## config.mk

```make
export PLATFORM = asap7
export DESIGN_NAME = uart_tx_module
export DESIGN_NICKNAME = d
export VERILOG_FILES = /design/src/rtl/uart_pkg.sv /design/src/rtl/tx_bps_module.sv /design/src/rtl/uart_tx_module.sv
export SDC_FILE = /design/constraint.sdc
export NUM_CORES = 1
export LEC_CHECK = 0
export BUFFER_PORTS_ARGS = -buffer_cell BUFx2_ASAP7_75t_R
export CAP_MARGIN = 20
export CORE_MARGIN = 2
export CORE_UTILIZATION = 45
export CORNER = BC
export CTS_BUF_LIST = BUFx8_ASAP7_75t_R
export DETAILED_ROUTE_END_ITERATION = 8
export HOLD_SLACK_MARGIN = 12.0
export MAX_ROUTING_LAYER = M5
export PLACE_DENSITY_LB_ADDON = 0.15
export SYNTH_ARGS = -nofsm -noshare
export SYNTH_HDL_FRONTEND = slang
export SYNTH_SLANG_ARGS = --single-unit
```

## constraint.sdc

```tcl
# times in ps, capacitances in fF
create_clock -name CLK -period 281 [get_ports CLK]
set_input_delay 14.05 -clock CLK [delete_from_list [all_inputs] [get_ports CLK]]
set_output_delay 14.05 -clock CLK [all_outputs]
set_load 10 [all_outputs]
```

## src/rtl/uart_pkg.sv

```systemverilog
// Shared UART definitions: FSM state codes and line levels, used by both the
// transmit and receive paths of the serial link.
package uart_pkg;

    localparam int   DATA_BITS   = 8;
    localparam logic LINE_IDLE   = 1'b1;
    localparam logic START_LEVEL = 1'b0;

    localparam logic [2:0] ST_IDLE   = 3'd0;
    localparam logic [2:0] ST_START  = 3'd1;
    localparam logic [2:0] ST_DATA   = 3'd2;
    localparam logic [2:0] ST_PARITY = 3'd3;
    localparam logic [2:0] ST_STOP   = 3'd4;
    localparam logic [2:0] ST_DONE   = 3'd5;

endpackage

```

## src/rtl/tx_bps_module.sv

```systemverilog
// Transmit bit-period counter: counts 0..BPS_DIV-1 while enabled and flags the
// last cycle of each bit period. Same shape as the receive-side baud module.
module tx_bps_module #(
    parameter int BPS_DIV = 8
) (
    input  logic CLK,
    input  logic RST,
    input  logic clear,
    input  logic enable,
    output logic bit_end
);

    localparam int CNT_W = (BPS_DIV > 1) ? $clog2(BPS_DIV) : 1;
    localparam logic [CNT_W-1:0] CNT_LAST = CNT_W'(BPS_DIV - 1);

    logic [CNT_W-1:0] cnt_reg;

    always_ff @(posedge CLK) begin
        if (RST || clear) begin
            cnt_reg <= '0;
        end else if (enable) begin
            cnt_reg <= (cnt_reg == CNT_LAST) ? '0 : cnt_reg + 1'b1;
        end
    end

    assign bit_end = enable && (cnt_reg == CNT_LAST);

endmodule

```

## src/rtl/uart_tx_module.sv

```systemverilog
// 8N1 UART transmitter, LSB first, with internal bit-period timing.
// Define UART_TX_PARITY_EN to insert an even-parity bit after D7.
module uart_tx_module
    import uart_pkg::*;
#(
    parameter int CLK_FREQ = 50_000_000,
    parameter int BAUD     = 9600
) (
    input  logic       CLK,
    input  logic       RST,
    input  logic       TX_En_Sig,
    input  logic [7:0] TX_Data,
    output logic       TX_Pin_Out,
    output logic       TX_Busy_Sig,
    output logic       TX_Done_Sig
);

    localparam int BPS_DIV = CLK_FREQ / BAUD;

    logic [2:0]           state_reg;
    logic [DATA_BITS-1:0] shift_reg;
    logic [2:0]           bit_idx_reg;
    logic                 pin_reg;
    logic                 busy_reg;
    logic                 done_reg;
`ifdef UART_TX_PARITY_EN
    logic                 parity_reg;
`endif

    logic accept;
    logic bps_en;
    logic bit_end;

    // A new request is also taken in the DONE cycle so frames can run back to back.
    assign accept = TX_En_Sig && ((state_reg == ST_IDLE) || (state_reg == ST_DONE));
    assign bps_en = (state_reg != ST_IDLE) && (state_reg != ST_DONE);

    tx_bps_module #(
        .BPS_DIV (BPS_DIV)
    ) u_bps (
        .CLK     (CLK),
        .RST     (RST),
        .clear   (accept),
        .enable  (bps_en),
        .bit_end (bit_end)
    );

    always_ff @(posedge CLK) begin
        if (RST) begin
            state_reg   <= ST_IDLE;
            shift_reg   <= '0;
            bit_idx_reg <= '0;
            pin_reg     <= LINE_IDLE;
            busy_reg    <= 1'b0;
            done_reg    <= 1'b0;
`ifdef UART_TX_PARITY_EN
            parity_reg  <= 1'b0;
`endif
        end else begin
            case (state_reg)
                ST_IDLE, ST_DONE: begin
                    done_reg <= 1'b0;
                    if (accept) begin
                        shift_reg   <= TX_Data;
                        bit_idx_reg <= '0;
                        pin_reg     <= START_LEVEL;
                        busy_reg    <= 1'b1;
                        state_reg   <= ST_START;
`ifdef UART_TX_PARITY_EN
                        parity_reg  <= ^TX_Data;
`endif
                    end else begin
                        pin_reg   <= LINE_IDLE;
                        busy_reg  <= 1'b0;
                        state_reg <= ST_IDLE;
                    end
                end
                ST_START: begin
                    if (bit_end) begin
                        pin_reg   <= shift_reg[0];
                        shift_reg <= shift_reg >> 1;
                        state_reg <= ST_DATA;
                    end
                end
                ST_DATA: begin
                    if (bit_end) begin
                        if (bit_idx_reg == 3'(DATA_BITS - 1)) begin
`ifdef UART_TX_PARITY_EN
                            pin_reg   <= parity_reg;
                            state_reg <= ST_PARITY;
`else
                            pin_reg   <= LINE_IDLE;
                            state_reg <= ST_STOP;
`endif
                        end else begin
                            pin_reg     <= shift_reg[0];
                            shift_reg   <= shift_reg >> 1;
                            bit_idx_reg <= bit_idx_reg + 3'd1;
                        end
                    end
                end
`ifdef UART_TX_PARITY_EN
                ST_PARITY: begin
                    if (bit_end) begin
                        pin_reg   <= LINE_IDLE;
                        state_reg <= ST_STOP;
                    end
                end
`endif
                ST_STOP: begin
                    if (bit_end) begin
                        pin_reg   <= LINE_IDLE;
                        busy_reg  <= 1'b0;
                        done_reg  <= 1'b1;
                        state_reg <= ST_DONE;
                    end
                end
                default: begin
                    pin_reg   <= LINE_IDLE;
                    busy_reg  <= 1'b0;
                    done_reg  <= 1'b0;
                    state_reg <= ST_IDLE;
                end
            endcase
        end
    end

    assign TX_Pin_Out  = pin_reg;
    assign TX_Busy_Sig = busy_reg;
    assign TX_Done_Sig = done_reg;

endmodule

```

Yosys cells after proc, flatten, opt, wreduce, memory -nomap -nowiden
Cells that the tools add are included.
{ "classes": {"add_sub_neg": 2, "n_eq_ne": 13, "n_mux": 26, "bitwise": 1, "reduce_logical": 16} }
{ "op_table": {"columns": ["operator", "count"], "rows": [
  ["$mux 8", 4],
  ["$pmux 8 s3", 1],
  ["$mux 3", 7],
  ["$add 13x1->13 const B", 1],
  ["$eq 13x13->1 const B", 1],
  ["$mux 13", 1],
  ["$pmux 3 s4", 1],
  ["$ne 2x2->1 const B", 5],
  ["$eq 3x3->1 const B", 3],
  ["$mux 1", 8],
  ["$reduce_and 4->1", 2],
  ["$pmux 3 s2", 1],
  ["$reduce_bool 3->1", 2],
  ["$reduce_and 5->1", 1],
  ["$pmux 1 s4", 1],
  ["$reduce_or 2->1", 2],
  ["$add 3x1->3 const B", 1],
  ["$eq 3x1->1 const B", 1],
  ["$eq 3x2->1 const B", 1],
  ["$logic_and 1x1->1", 3],
  ["$logic_not 3->1", 1],
  ["$ne 3x3->1 const B", 1],
  ["$pmux 1 s3", 1],
  ["$reduce_and 3->1", 1],
  ["other kinds (6)", 7]
]} }
{ "totals": {"register_bits": 30, "in_bits": 11, "output_inout_bits": 3, "elab_cells": 65} }

Depth between registers and ports, before layout
Gate-level depths: netlist of the first run.
{ "depth": {"depth_word": 5, "mapped_depth": 7, "depth_no_buf": 5} }

Cells and area by module
Synthesis of the first run repeated with hierarchy kept, for this count alone.
{ "hier_totals": {"cells_unflattened": 194, "area_unflattened_um2": 25.442} }
{ "modules_own_cells": {"columns": ["mod", "n_inst", "cells_per_inst", "area_per_inst_um2"], "rows": [
  ["uart_tx_module", 1, 120, 15.630],
  ["tx_bps_module", 1, 74, 9.812]
]} }

Least setup slack after synthesis of the first run
Ideal clock, no wire load.
{ "synth_timing": {"kind": "register -> register", "from": "register bit_idx_reg[0]", "to": "register pin_reg (netlist: TX_Pin_Out)", "setup_ps": 14.5, "arrival_ps": 190.9, "slack_ps": 75.6, "stages_incl_launch_ff": 7, "n_path_buf": 1, "cell_sequence": "DFFHQNx1 -> OR3x1 -> OR4x1 -> OA211x2 -> BUFx6f -> OA211x2 -> OAI21x1"} }
{ "synth_via": {"elab_chain_cells": 4} }
{ "synth_rtl": {"columns": ["item", "line", "text"], "rows": [
  ["from (decl)", "uart_tx_module.sv:22", "logic [2:0] bit_idx_reg;"],
  ["from (signal assigned)", "uart_tx_module.sv:98", "bit_idx_reg <= bit_idx_reg + 3'd1;"],
  ["$eq 3x3->1", "uart_tx_module.sv:87", "if (bit_idx_reg == 3'(DATA_BITS - 1)) begin"],
  ["$mux 1", "uart_tx_module.sv:87", null],
  ["$mux 1", "uart_tx_module.sv:86", "if (bit_end) begin"],
  ["$pmux 1 s4", "uart_tx_module.sv:60", "case (state_reg)"],
  ["to (signal assigned)", "uart_tx_module.sv:80", "pin_reg <= shift_reg[0];"],
  ["to (signal assigned)", "uart_tx_module.sv:96", "pin_reg <= shift_reg[0];"],
  ["to (decl)", "uart_tx_module.sv:23", "logic pin_reg;"]
]} }
No other way between the ends. The select of a mux whose other input is x is not followed.
A chain may end at the register's enable or synchronous reset.

Final worst setup path of the first run
{ "layout_timing": {"from": "register state_reg[2]", "to": "register shift_reg[4]"} }
{ "layout_via": {"elab_chain_cells": 5, "word_cells_on_any_way": 18} }
{ "layout_rtl": {"columns": ["item", "line", "text"], "rows": [
  ["from (decl)", "uart_tx_module.sv:20", "logic [2:0] state_reg;"],
  ["from (signal assigned)", "uart_tx_module.sv:50", "state_reg <= ST_IDLE;"],
  ["from (signal assigned)", "uart_tx_module.sv:68", "state_reg <= ST_START;"],
  ["from (signal assigned)", "uart_tx_module.sv:75", "state_reg <= ST_IDLE;"],
  ["$eq 3x3->1 (tied with other cells)", "uart_tx_module.sv:35, uart_tx_module.sv:60", null],
  ["$logic_or 1x1->1 / $logic_and 1x1->1 (equally long branches)", "uart_tx_module.sv:35, uart_tx_module.sv:36", null],
  ["$logic_and 1x1->1 (on tied branches)", "uart_tx_module.sv:35, tx_bps_module.sv:26", null],
  ["$ne 2x1->1 (no source line) / $ne 2x2->1 (equally long branches)", null, null],
  ["$reduce_and 5->1 (no source line)", null, null],
  ["to (signal assigned)", "uart_tx_module.sv:64", "shift_reg <= TX_Data;"],
  ["to (signal assigned)", "uart_tx_module.sv:81", "shift_reg <= shift_reg >> 1;"],
  ["to (signal assigned)", "uart_tx_module.sv:97", "shift_reg <= shift_reg >> 1;"],
  ["to (decl)", "uart_tx_module.sv:21", "logic [DATA_BITS-1:0] shift_reg;"]
]} }
Several ways; a longest one is shown, not always the timed one.

==> flow_summary.toml, run 1 <==
[finish]
largest_reg_flops = 13
drive_above_1_share_pct = 32.85
register_area_um2 = 8.748
final_cell_mix = "DFFHQNx1 (30), NAND2x1 (20), BUFx2 (17)"
areaGrowthSynthToFinish_pct = 12.49
multiInputGateArea_um2 = 14.61
final_common_cell = "DFFHQNx1"
final_nets = 217
num-fill-cells = 266
diodes = 0

[floorplanning]
rows = 27
die_x_um = 11.45
die-area_um2 = 131.1
fp.dieH_um = 11.45
core_um2 = 53.93
io_pins = 14
start_util_pct = 46.34

[drt]
num_vias = 1686
dr.pass1.iters = 3
antenna_left = 0
drt_iter0_markers = 50
drt_wl_total_um = 430
routed_via_density = 6.460
wl_per_cell_um = 1.648
drc_errors = 0

[synth]
synth_top_area_share_pct = 35.01
async_reset_ff_share_pct = 0
ys_seq_elements = 30
ys_warn_count = 1
synth_nets = 201
ys_top_cells_by_area = "DFFHQNx1 (35%), NAND2x1 (7.0%), AOI211x1 (4.9%), OA211x2 (4.7%), AND3x1 (4.6%)"
syn_area_per_cell_um2 = 0.1315
synth_cell_types = 31
synth_cells = 190
yosysSeqAreaShare_pct = 35.01
synth_ff_type = "DFFHQNx1"
synth_top_area_cell = "DFFHQNx1"
syn_area_um2 = 24.99

[place]
portBuffers = 13
dp_hpwl_um = 323.3
gp_congestion = 0.6273

[clocking]
clk-insertion-delay-late_ps = 36
cts_buffer_depth = 2
cts_tree = "done"
numCtsBuffers = 5
h-tree-depth = 2
cts_sinks = 30
cts_resized = 0
post_cts.repair.setup_buffers = 0
cts_hold_buf = 4
cts-root-buf = "BUFx8"
clk_pin_slew_ps = 11

[sta]
rsz0062_at_grt = "false"
finalCritPeriodShare_pct = 78.73
worstMarginPinSlew_ps = 60.84
hold_viol_final = 0
finClkSkew_ps = 1.771
slew_headroom_pct = 80.99
final_max_slew_viol_count = 0
min_period_ps = 221.2
setup_viol = 0
max_freq_ghz = 4.520
setup_tns_ps = 0

[global_routing]
grt_pass1_vias = 1604
grt_pass1_wl_um = 729
grt_use_total_pct = 5.424
grt_max_degree = 17
grt_overflow = 0

[hold_path]
hold_path.class = "input pin to register"

[power]
clkPwrFrac_pct = 42.1
total_power_mw = 0.3883
peakVddDrop_mv = 2.675
net-switching-power_mw = 0.09688
p_int_mw = 0.2914
pwr-share-seq_pct = 45.0
cellPowerDensity_mw_per_mm2 = 13810
leakage_nw = 16.68
comb_power_share_pct = 12.9
p_sw_share_pct = 24.95

[worst_setup_path]
arrival_ps = 249
crit_fanout = 11
start_kind = "register"
end_kind = "register"
crit_type = "register to register"
worstPathRequired_ps = 309

[run]
maxCapViolCount = 0

[status]
status = "completed"
## path summary, 6_finish.rpt
check	from	end	slack (ps)	cells after the start
hold reg to reg	shift_reg[3]	shift_reg[3]	41	1
hold / removal	RST	TX_Busy_Sig	12	3
setup reg to reg	state_reg[2]	shift_reg[4]	60	5
setup / recovery	state_reg[2]	shift_reg[4]	60	5
## per-layer routing
layer  routed length, um  part of all wire, %  global-route usage, %
M2                   176                   41                  8.838
M3                   207                   48                  7.989
M4                    22                  5.1                  1.493
M5                    23                  5.3                  2.025
M6                     0                    0                      -
M7                     0                    0                      -
## worst max-delay path, stage by stage (launching register included)
cell      delay, ps
DFFHQNx1         61
INVx1            22
OR4x1            34
OA211x2          44
NAND2x2          26
OA211x2          25
## layout make-up
| type | count | area share [%] |
|---|---|---|
| multi-input cells | 136 | 51.97 |
| flip-flops and latches | 30 | 31.12 |
| well taps | 54 | 5.602 |
| repair buffers | 18 | 4.720 |
| clock buffers | 6 | 3.734 |
| inverters | 15 | 2.334 |
| clock inverters | 2 | 0.5187 |
## logic make-up (layout without fill, tap and decap cells)
family | after synthesis | in the layout | synth area share [%]
AOI/OAI and AO/OA | 40 | 40 | 20.19
buffers and inverters | 24 | 41 | 6.534
xor gates and xnor gates | 5 | 5 | 3.267
and+or+nand+nor | 91 | 91 | 35.01
DFF | 30 | 30 | 35.01
## power by group through the flow
stage	Sequential [mW]	Combinational [mW]	Clock, mW
finish	0.175	0.0501	0.163
global placement	0.179	0.0484	0
detailed placement	0.180	0.0488	0
floorplan	0.178	0.0440	0
CTS	0.175	0.0502	0.166
global route	0.175	0.0525	0.170
## stage by stage
stage	hold WS, ps	utilization [%]	cell area, um^2	setup slack [ps]	instances
after global placement	32.21	49.36	26.62	59.92	249
after CTS	12.92	52.12	28.11	61.06	261
after detailed placement	32.07	49.36	26.62	55.99	249
after global routing	14.11	52.12	28.11	51.91	261
final	12.34	52.12	28.11	59.76	261
after floorplan	18.15	-	24.99	75.65	190
## synth_stat cells (6+ instances only)
cell type / instances
NAND2x1: 20
OR2x2: 10
AND4x1: 8
DFFHQNx1: 30
OA211x2: 10
AND3x1: 13
AOI211x1: 7
AND2x2: 9
INVx1: 15
NOR2x1: 6
OR3x1: 9
Power figures use the tool's default switching activity.
==> run 2: changes to the inputs <==
ABC_AREA = 1   (was not set)
clock period = 230 ps   (was 281 ps; I/O delays follow)
==> run 2 against run 1 <==
Utilization rose by 3.1 points; largest power group is now combinational logic; area after synthesis is 21% higher; clock-buffer cell count unchanged; critical endpoint is now u_bps.cnt_reg[4].
==> flow_summary.toml, run 2 <==
[status]
status = "completed"

[power]
peakVddDrop_mv = 6.190
total_power_mw = 1.254
cellPowerDensity_mw_per_mm2 = 35780
leakage_nw = 20.68

[floorplanning]
die_x_um = 12.21
rows = 29
io_pins = 14
die-area_um2 = 149.0
core_um2 = 63.42
start_util_pct = 47.77
fp.dieH_um = 12.21

[finish]
diodes = 0
areaGrowthSynthToFinish_pct = 15.64
drive_above_1_share_pct = 26.80
largest_reg_flops = 13
fin_area_um2 = 35.04
final_nets = 301
final_common_cell = "NOR2x1"
final_cell_mix = "NOR2x1 (39), INVx1 (32), DFFHQNx1 (30), NAND2x1 (30), BUFx2 (26)"

[clocking]
cts_buffer_depth = 2
clk-insertion-delay-late_ps = 36
cts_tree = "done"
cts-root-buf = "BUFx8"
cts_sinks = 30
post_cts.repair.setup_buffers = 0
cts_resized = 0
numCtsBuffers = 5
h-tree-depth = 2
clk_pin_slew_ps = 11
cts_hold_buf = 13

[worst_setup_path]
reg2reg_from = "state_reg[2]"
cp_slowest_cell = "DFFHQNx1"
cp-startpoint = "state_reg[2]"
cpPeakStageDelay_ps = 51
start_kind = "register"
crit_fanout = 6
worstPathRequired_ps = 258
cp_common_cell = "NOR2x1"
crit_type = "register to register"
end_kind = "register"
arrival_ps = 240
crit_chain = "XNOR2x2 -> NAND2x2 -> NOR2x1 -> NOR2x1 -> INVx2 -> AOI21x1 -> AND3x1"

[place]
dp_hpwl_um = 406.4
portBuffers = 13
postPlaceCellArea_um2 = 32.89
gp_congestion = 0.5970

[drt]
routed_via_density = 5.745
antenna_left = 0
drt_wl_total_um = 502
drc_errors = 0
num_vias = 2005
drt_iter0_markers = 39
wl_per_cell_um = 1.438
dr.pass1.iters = 2

[synth]
syn_area_per_cell_um2 = 0.1179
synth_nets = 268
yosysSeqAreaShare_pct = 28.87
async_reset_ff_share_pct = 0
ys_seq_elements = 30
synth_ff_type = "DFFHQNx1"
ys_top_cells_by_area = "DFFHQNx1 (29%), NOR2x1 (11%), NAND2x1 (8.7%), OAI21x1 (8.1%), AOI21x1 (5.4%)"
ys_warn_count = 1
syn_area_um2 = 30.30
synth_cell_types = 28
synth_cells = 257
synth_top_area_cell = "DFFHQNx1"
synth_common_cells = "NOR2x1 (39), INVx1 (32), DFFHQNx1 (30), NAND2x1 (30), OAI21x1 (21)"
post-synth-top-count-cell = "NOR2x1"
synth_top_area_share_pct = 28.87

[global_routing]
grt_pass1_wl_um = 860
grt_max_degree = 16
grt_pass1_vias = 1934
grt_use_total_pct = 5.704
grt_overflow = 0

[sta]
finalCritPeriodShare_pct = 92.44
setup_tns_ps = 0
rsz0062_at_grt = "false"
setup_viol = 0
max_freq_ghz = 4.703
min_period_ps = 212.6
slew_headroom_pct = 83.11
hold_viol_final = 0
worstMarginPinSlew_ps = 54.04
final_max_slew_viol_count = 0
finClkSkew_ps = 1.888

[run]
maxCapViolCount = 0

[hold_path]
min-delay-start = "TX_En_Sig"
hold_path.class = "input pin to register"
-- run 2: cells by family after synthesis --
group,Yosys count,synth area share [%]
buffers and inverters,43,7.748
AOI/OAI and AO/OA,52,19.01
and+or+nand+nor,130,43.31
xor gates and xnor gates,2,1.059
DFF,30,28.87
-- run 2: worst paths after layout --
path | to | slack [ps] | depth (start not counted)
setup / recovery | u_bps.cnt_reg[4] | 17 | 7
hold / removal | state_reg[0] | 15 | 4
setup reg to reg | u_bps.cnt_reg[4] | 17 | 7
hold reg to reg | TX_Busy_Sig | 44 | 3
-- run 2: where the power goes --
group | switching, mW | internal (mW) | total (mW)
registers | 0.0359 | 0.280 | 0.316
logic | 0.458 | 0.280 | 0.738
clock network | 0.0782 | 0.122 | 0.200
-- run 2: layout make-up --
cell class | instances | area [um^2]
inverter | 36 | 1.691
sequential | 30 | 8.748
tap | 58 | 1.691
multi-input combinational | 184 | 19.20
clock inverter | 2 | 0.1458
fill | 352 | 28.39
timing repair buffer | 33 | 2.508
clock buffer | 6 | 1.050
-- run 2: per-layer routing --
layer,up-vias,wire [um],global-route usage [%]
M1,883,-,-
M2,1067,225,10.11
M3,43,239,8.440
M4,12,21,1.328
M5,0,14,1.390
M6,0,0,-
M7,-,0,-
-- run 2: metrics by stage --
step	utilization [%]	std cells	hold WS (ps)	worst slack [ps]
after global routing	55.24	349	15.62	11.44
after floorplan	-	257	16.67	19.65
after global placement	51.86	328	31.52	17.24
final	55.24	349	15.01	17.38
after CTS	55.24	349	14.71	17.98
after detailed placement	51.86	328	30.85	13.32
-- run 2: critical path: cells and delay by family, from the launching register on --
kind | cells | cell delay, ps
and+or+nand+nor | 4 | 77
AOI/OAI and AO/OA | 1 | 22
buffers and inverters | 1 | 19
xor gates and xnor gates | 1 | 32
DFF | 1 | 51
==> run 3: changes to the inputs <==
RECOVER_POWER = 50   (was not set)
SETUP_SLACK_MARGIN = 15.0   (was not set)
==> run 3 against run 2 <==
Global-route usage unchanged; die area unchanged; non-clock buffer count unchanged; combinational power down 0.9%; fmax down 1.3%; final cell count unchanged; critical path depth unchanged; setup slack worse by 2.8 ps; worst hold slack better by 0.066 ps; via count down 0.20%; flip-flop and latch count unchanged; utilization down 0.11 points; largest cell class unchanged; highest routed layer unchanged.
==> flow_summary.toml, run 3 (same netlist as run 2, synthesis figures left out) <==
[status]
status = "completed"

[finish]
fin_util_pct = 55.13
final_common_cell = "NOR2x1"
multiInputGateArea_um2 = 19.20
diodes = 0
num-fill-cells = 359
final_cell_mix = "NOR2x1 (39), INVx1 (32), BUFx2 (31)"
register_area_um2 = 8.748
final_nets = 301
finalNonFillerCells = 349
areaGrowthSynthToFinish_pct = 15.40
largest_reg_flops = 13
drive_above_1_share_pct = 26.80

[clocking]
post_cts.repair.setup_buffers = 0
cts_sinks = 30
numCtsBuffers = 5
clk-insertion-delay-late_ps = 36
cts_tree = "done"
cts-root-buf = "BUFx8"
h-tree-depth = 2
clk_pin_slew_ps = 11
cts_buffer_depth = 2

[drt]
num_vias = 2001
drt_iter0_markers = 48
dr.pass1.iters = 3
drc_errors = 0
antenna_left = 0
routed_via_density = 5.734
wl_per_cell_um = 1.436
drt_wl_total_um = 501

[sta]
min_period_ps = 215.4
rsz0062_at_grt = "false"
final_max_slew_viol_count = 0
finalCritPeriodShare_pct = 93.67
setup_tns_ps = 0
fin_hold_ws_ps = 15.08
max_freq_ghz = 4.642
finClkSkew_ps = 1.794
hold_viol_final = 0
worstMarginPinSlew_ps = 54.06
setup_viol = 0
slew_headroom_pct = 83.11

[power]
leakage_nw = 20.54
clkPwrFrac_pct = 16.0
comb_power_share_pct = 58.7
p_int_mw = 0.6743
peakVddDrop_mv = 6.050
pwr-share-seq_pct = 25.3
net-switching-power_mw = 0.5715
total_power_mw = 1.246
cellPowerDensity_mw_per_mm2 = 35630
p_sw_share_pct = 45.87

[global_routing]
grt_max_degree = 16
grt_overflow = 0
grt_use_total_pct = 5.704
grt_pass1_vias = 1934
grt_pass1_wl_um = 860

[floorplanning]
die-area_um2 = 149.0
start_util_pct = 47.77
fp.dieH_um = 12.21
die_x_um = 12.21
io_pins = 14
rows = 29
core_um2 = 63.42

[worst_setup_path]
crit_fanout = 9
crit_type = "register to register"
end_kind = "register"
crit_chain = "XNOR2x2 -> NAND2x2 -> BUFx2 -> NAND3x1 -> NOR3x1 -> INVx1 -> AND3x1"
cp-startpoint = "state_reg[2]"
reg2reg_from = "state_reg[2]"
cp_slowest_cell = "DFFHQNx1"
cpPeakStageDelay_ps = 51
start_kind = "register"
worstPathRequired_ps = 258
arrival_ps = 244
critical-path-top-delay-family = "simple AND/OR/NAND/NOR gates"
cp.buffers_inverters = 2

[run]
maxCapViolCount = 0

[place]
gp_congestion = 0.5970
placed_cells = 328
dp_hpwl_um = 406.4
portBuffers = 13

[hold_path]
hold_path.class = "input pin to register"
min-delay-start = "TX_En_Sig"
run 3: changes by cell type in the layout (fill, tap and decap cells not counted):
cell,delta
BUFx3,-5
BUFx2,+5
run 3: per-stage QoR:
| step | cell area [um^2] | setup slack, ps |
|---|---|---|
| 5_1_grt | 34.96 | 9.384 |
| 2_1_floorplan | 30.30 | 19.65 |
| 4_1_cts | 35.04 | 17.98 |
| 6_report | 34.96 | 14.55 |
| 3_5_place_dp | 32.89 | 13.32 |
| 3_3_place_gp | 32.89 | 17.24 |
run 3: worst min-delay path: stages:
cell     delay, ps
BUFx2           13
AO21x1          16
NAND3x1         13
AOI21x1          7
run 3: worst paths after layout:
kind,cells past startpoint,slack (ps),endpoint
setup / recovery,7,15,u_bps.cnt_reg[7]
hold / removal,4,15,state_reg[0]
setup reg to reg,7,15,u_bps.cnt_reg[7]
hold reg to reg,3,44,TX_Busy_Sig
run 3: final cells by class:
type,instances,share of cell area (%)
Inverter,36,4.837
Clock buffer,6,3.003
Timing Repair Buffer,33,6.964
Clock inverter,2,0.4170
Sequential cell,30,25.02
Multi-Input combinational cell,184,54.92
Tap cell,58,4.837
run 3: repair_timing:
item / 4_1_cts / 5_1_grt
setup endpoints to repair: 0 / 4
hold buffers: 13 / 0
endpoints found under the hold margin: 14 / 0
resized for setup: 0 / 1
run 3: power groups by stage:
stage                     clock (mW)  sequential [mW]  combinational (mW)
after floorplan                    0            0.323               0.676
final                          0.200            0.316               0.731
after detailed placement           0            0.322               0.735
after CTS                      0.202            0.316               0.742
after global routing           0.208            0.319               0.763
after global placement             0            0.321               0.732
run 3: routing by layer:
layer  track usage (%)  vias up  wire (um)
M1                   -      883          -
M2               10.11     1058        225
M3               8.440       48        239
M4               1.328       12         21
M5               1.390        0         14
M6                   -        0          0
M7                   -        -          0
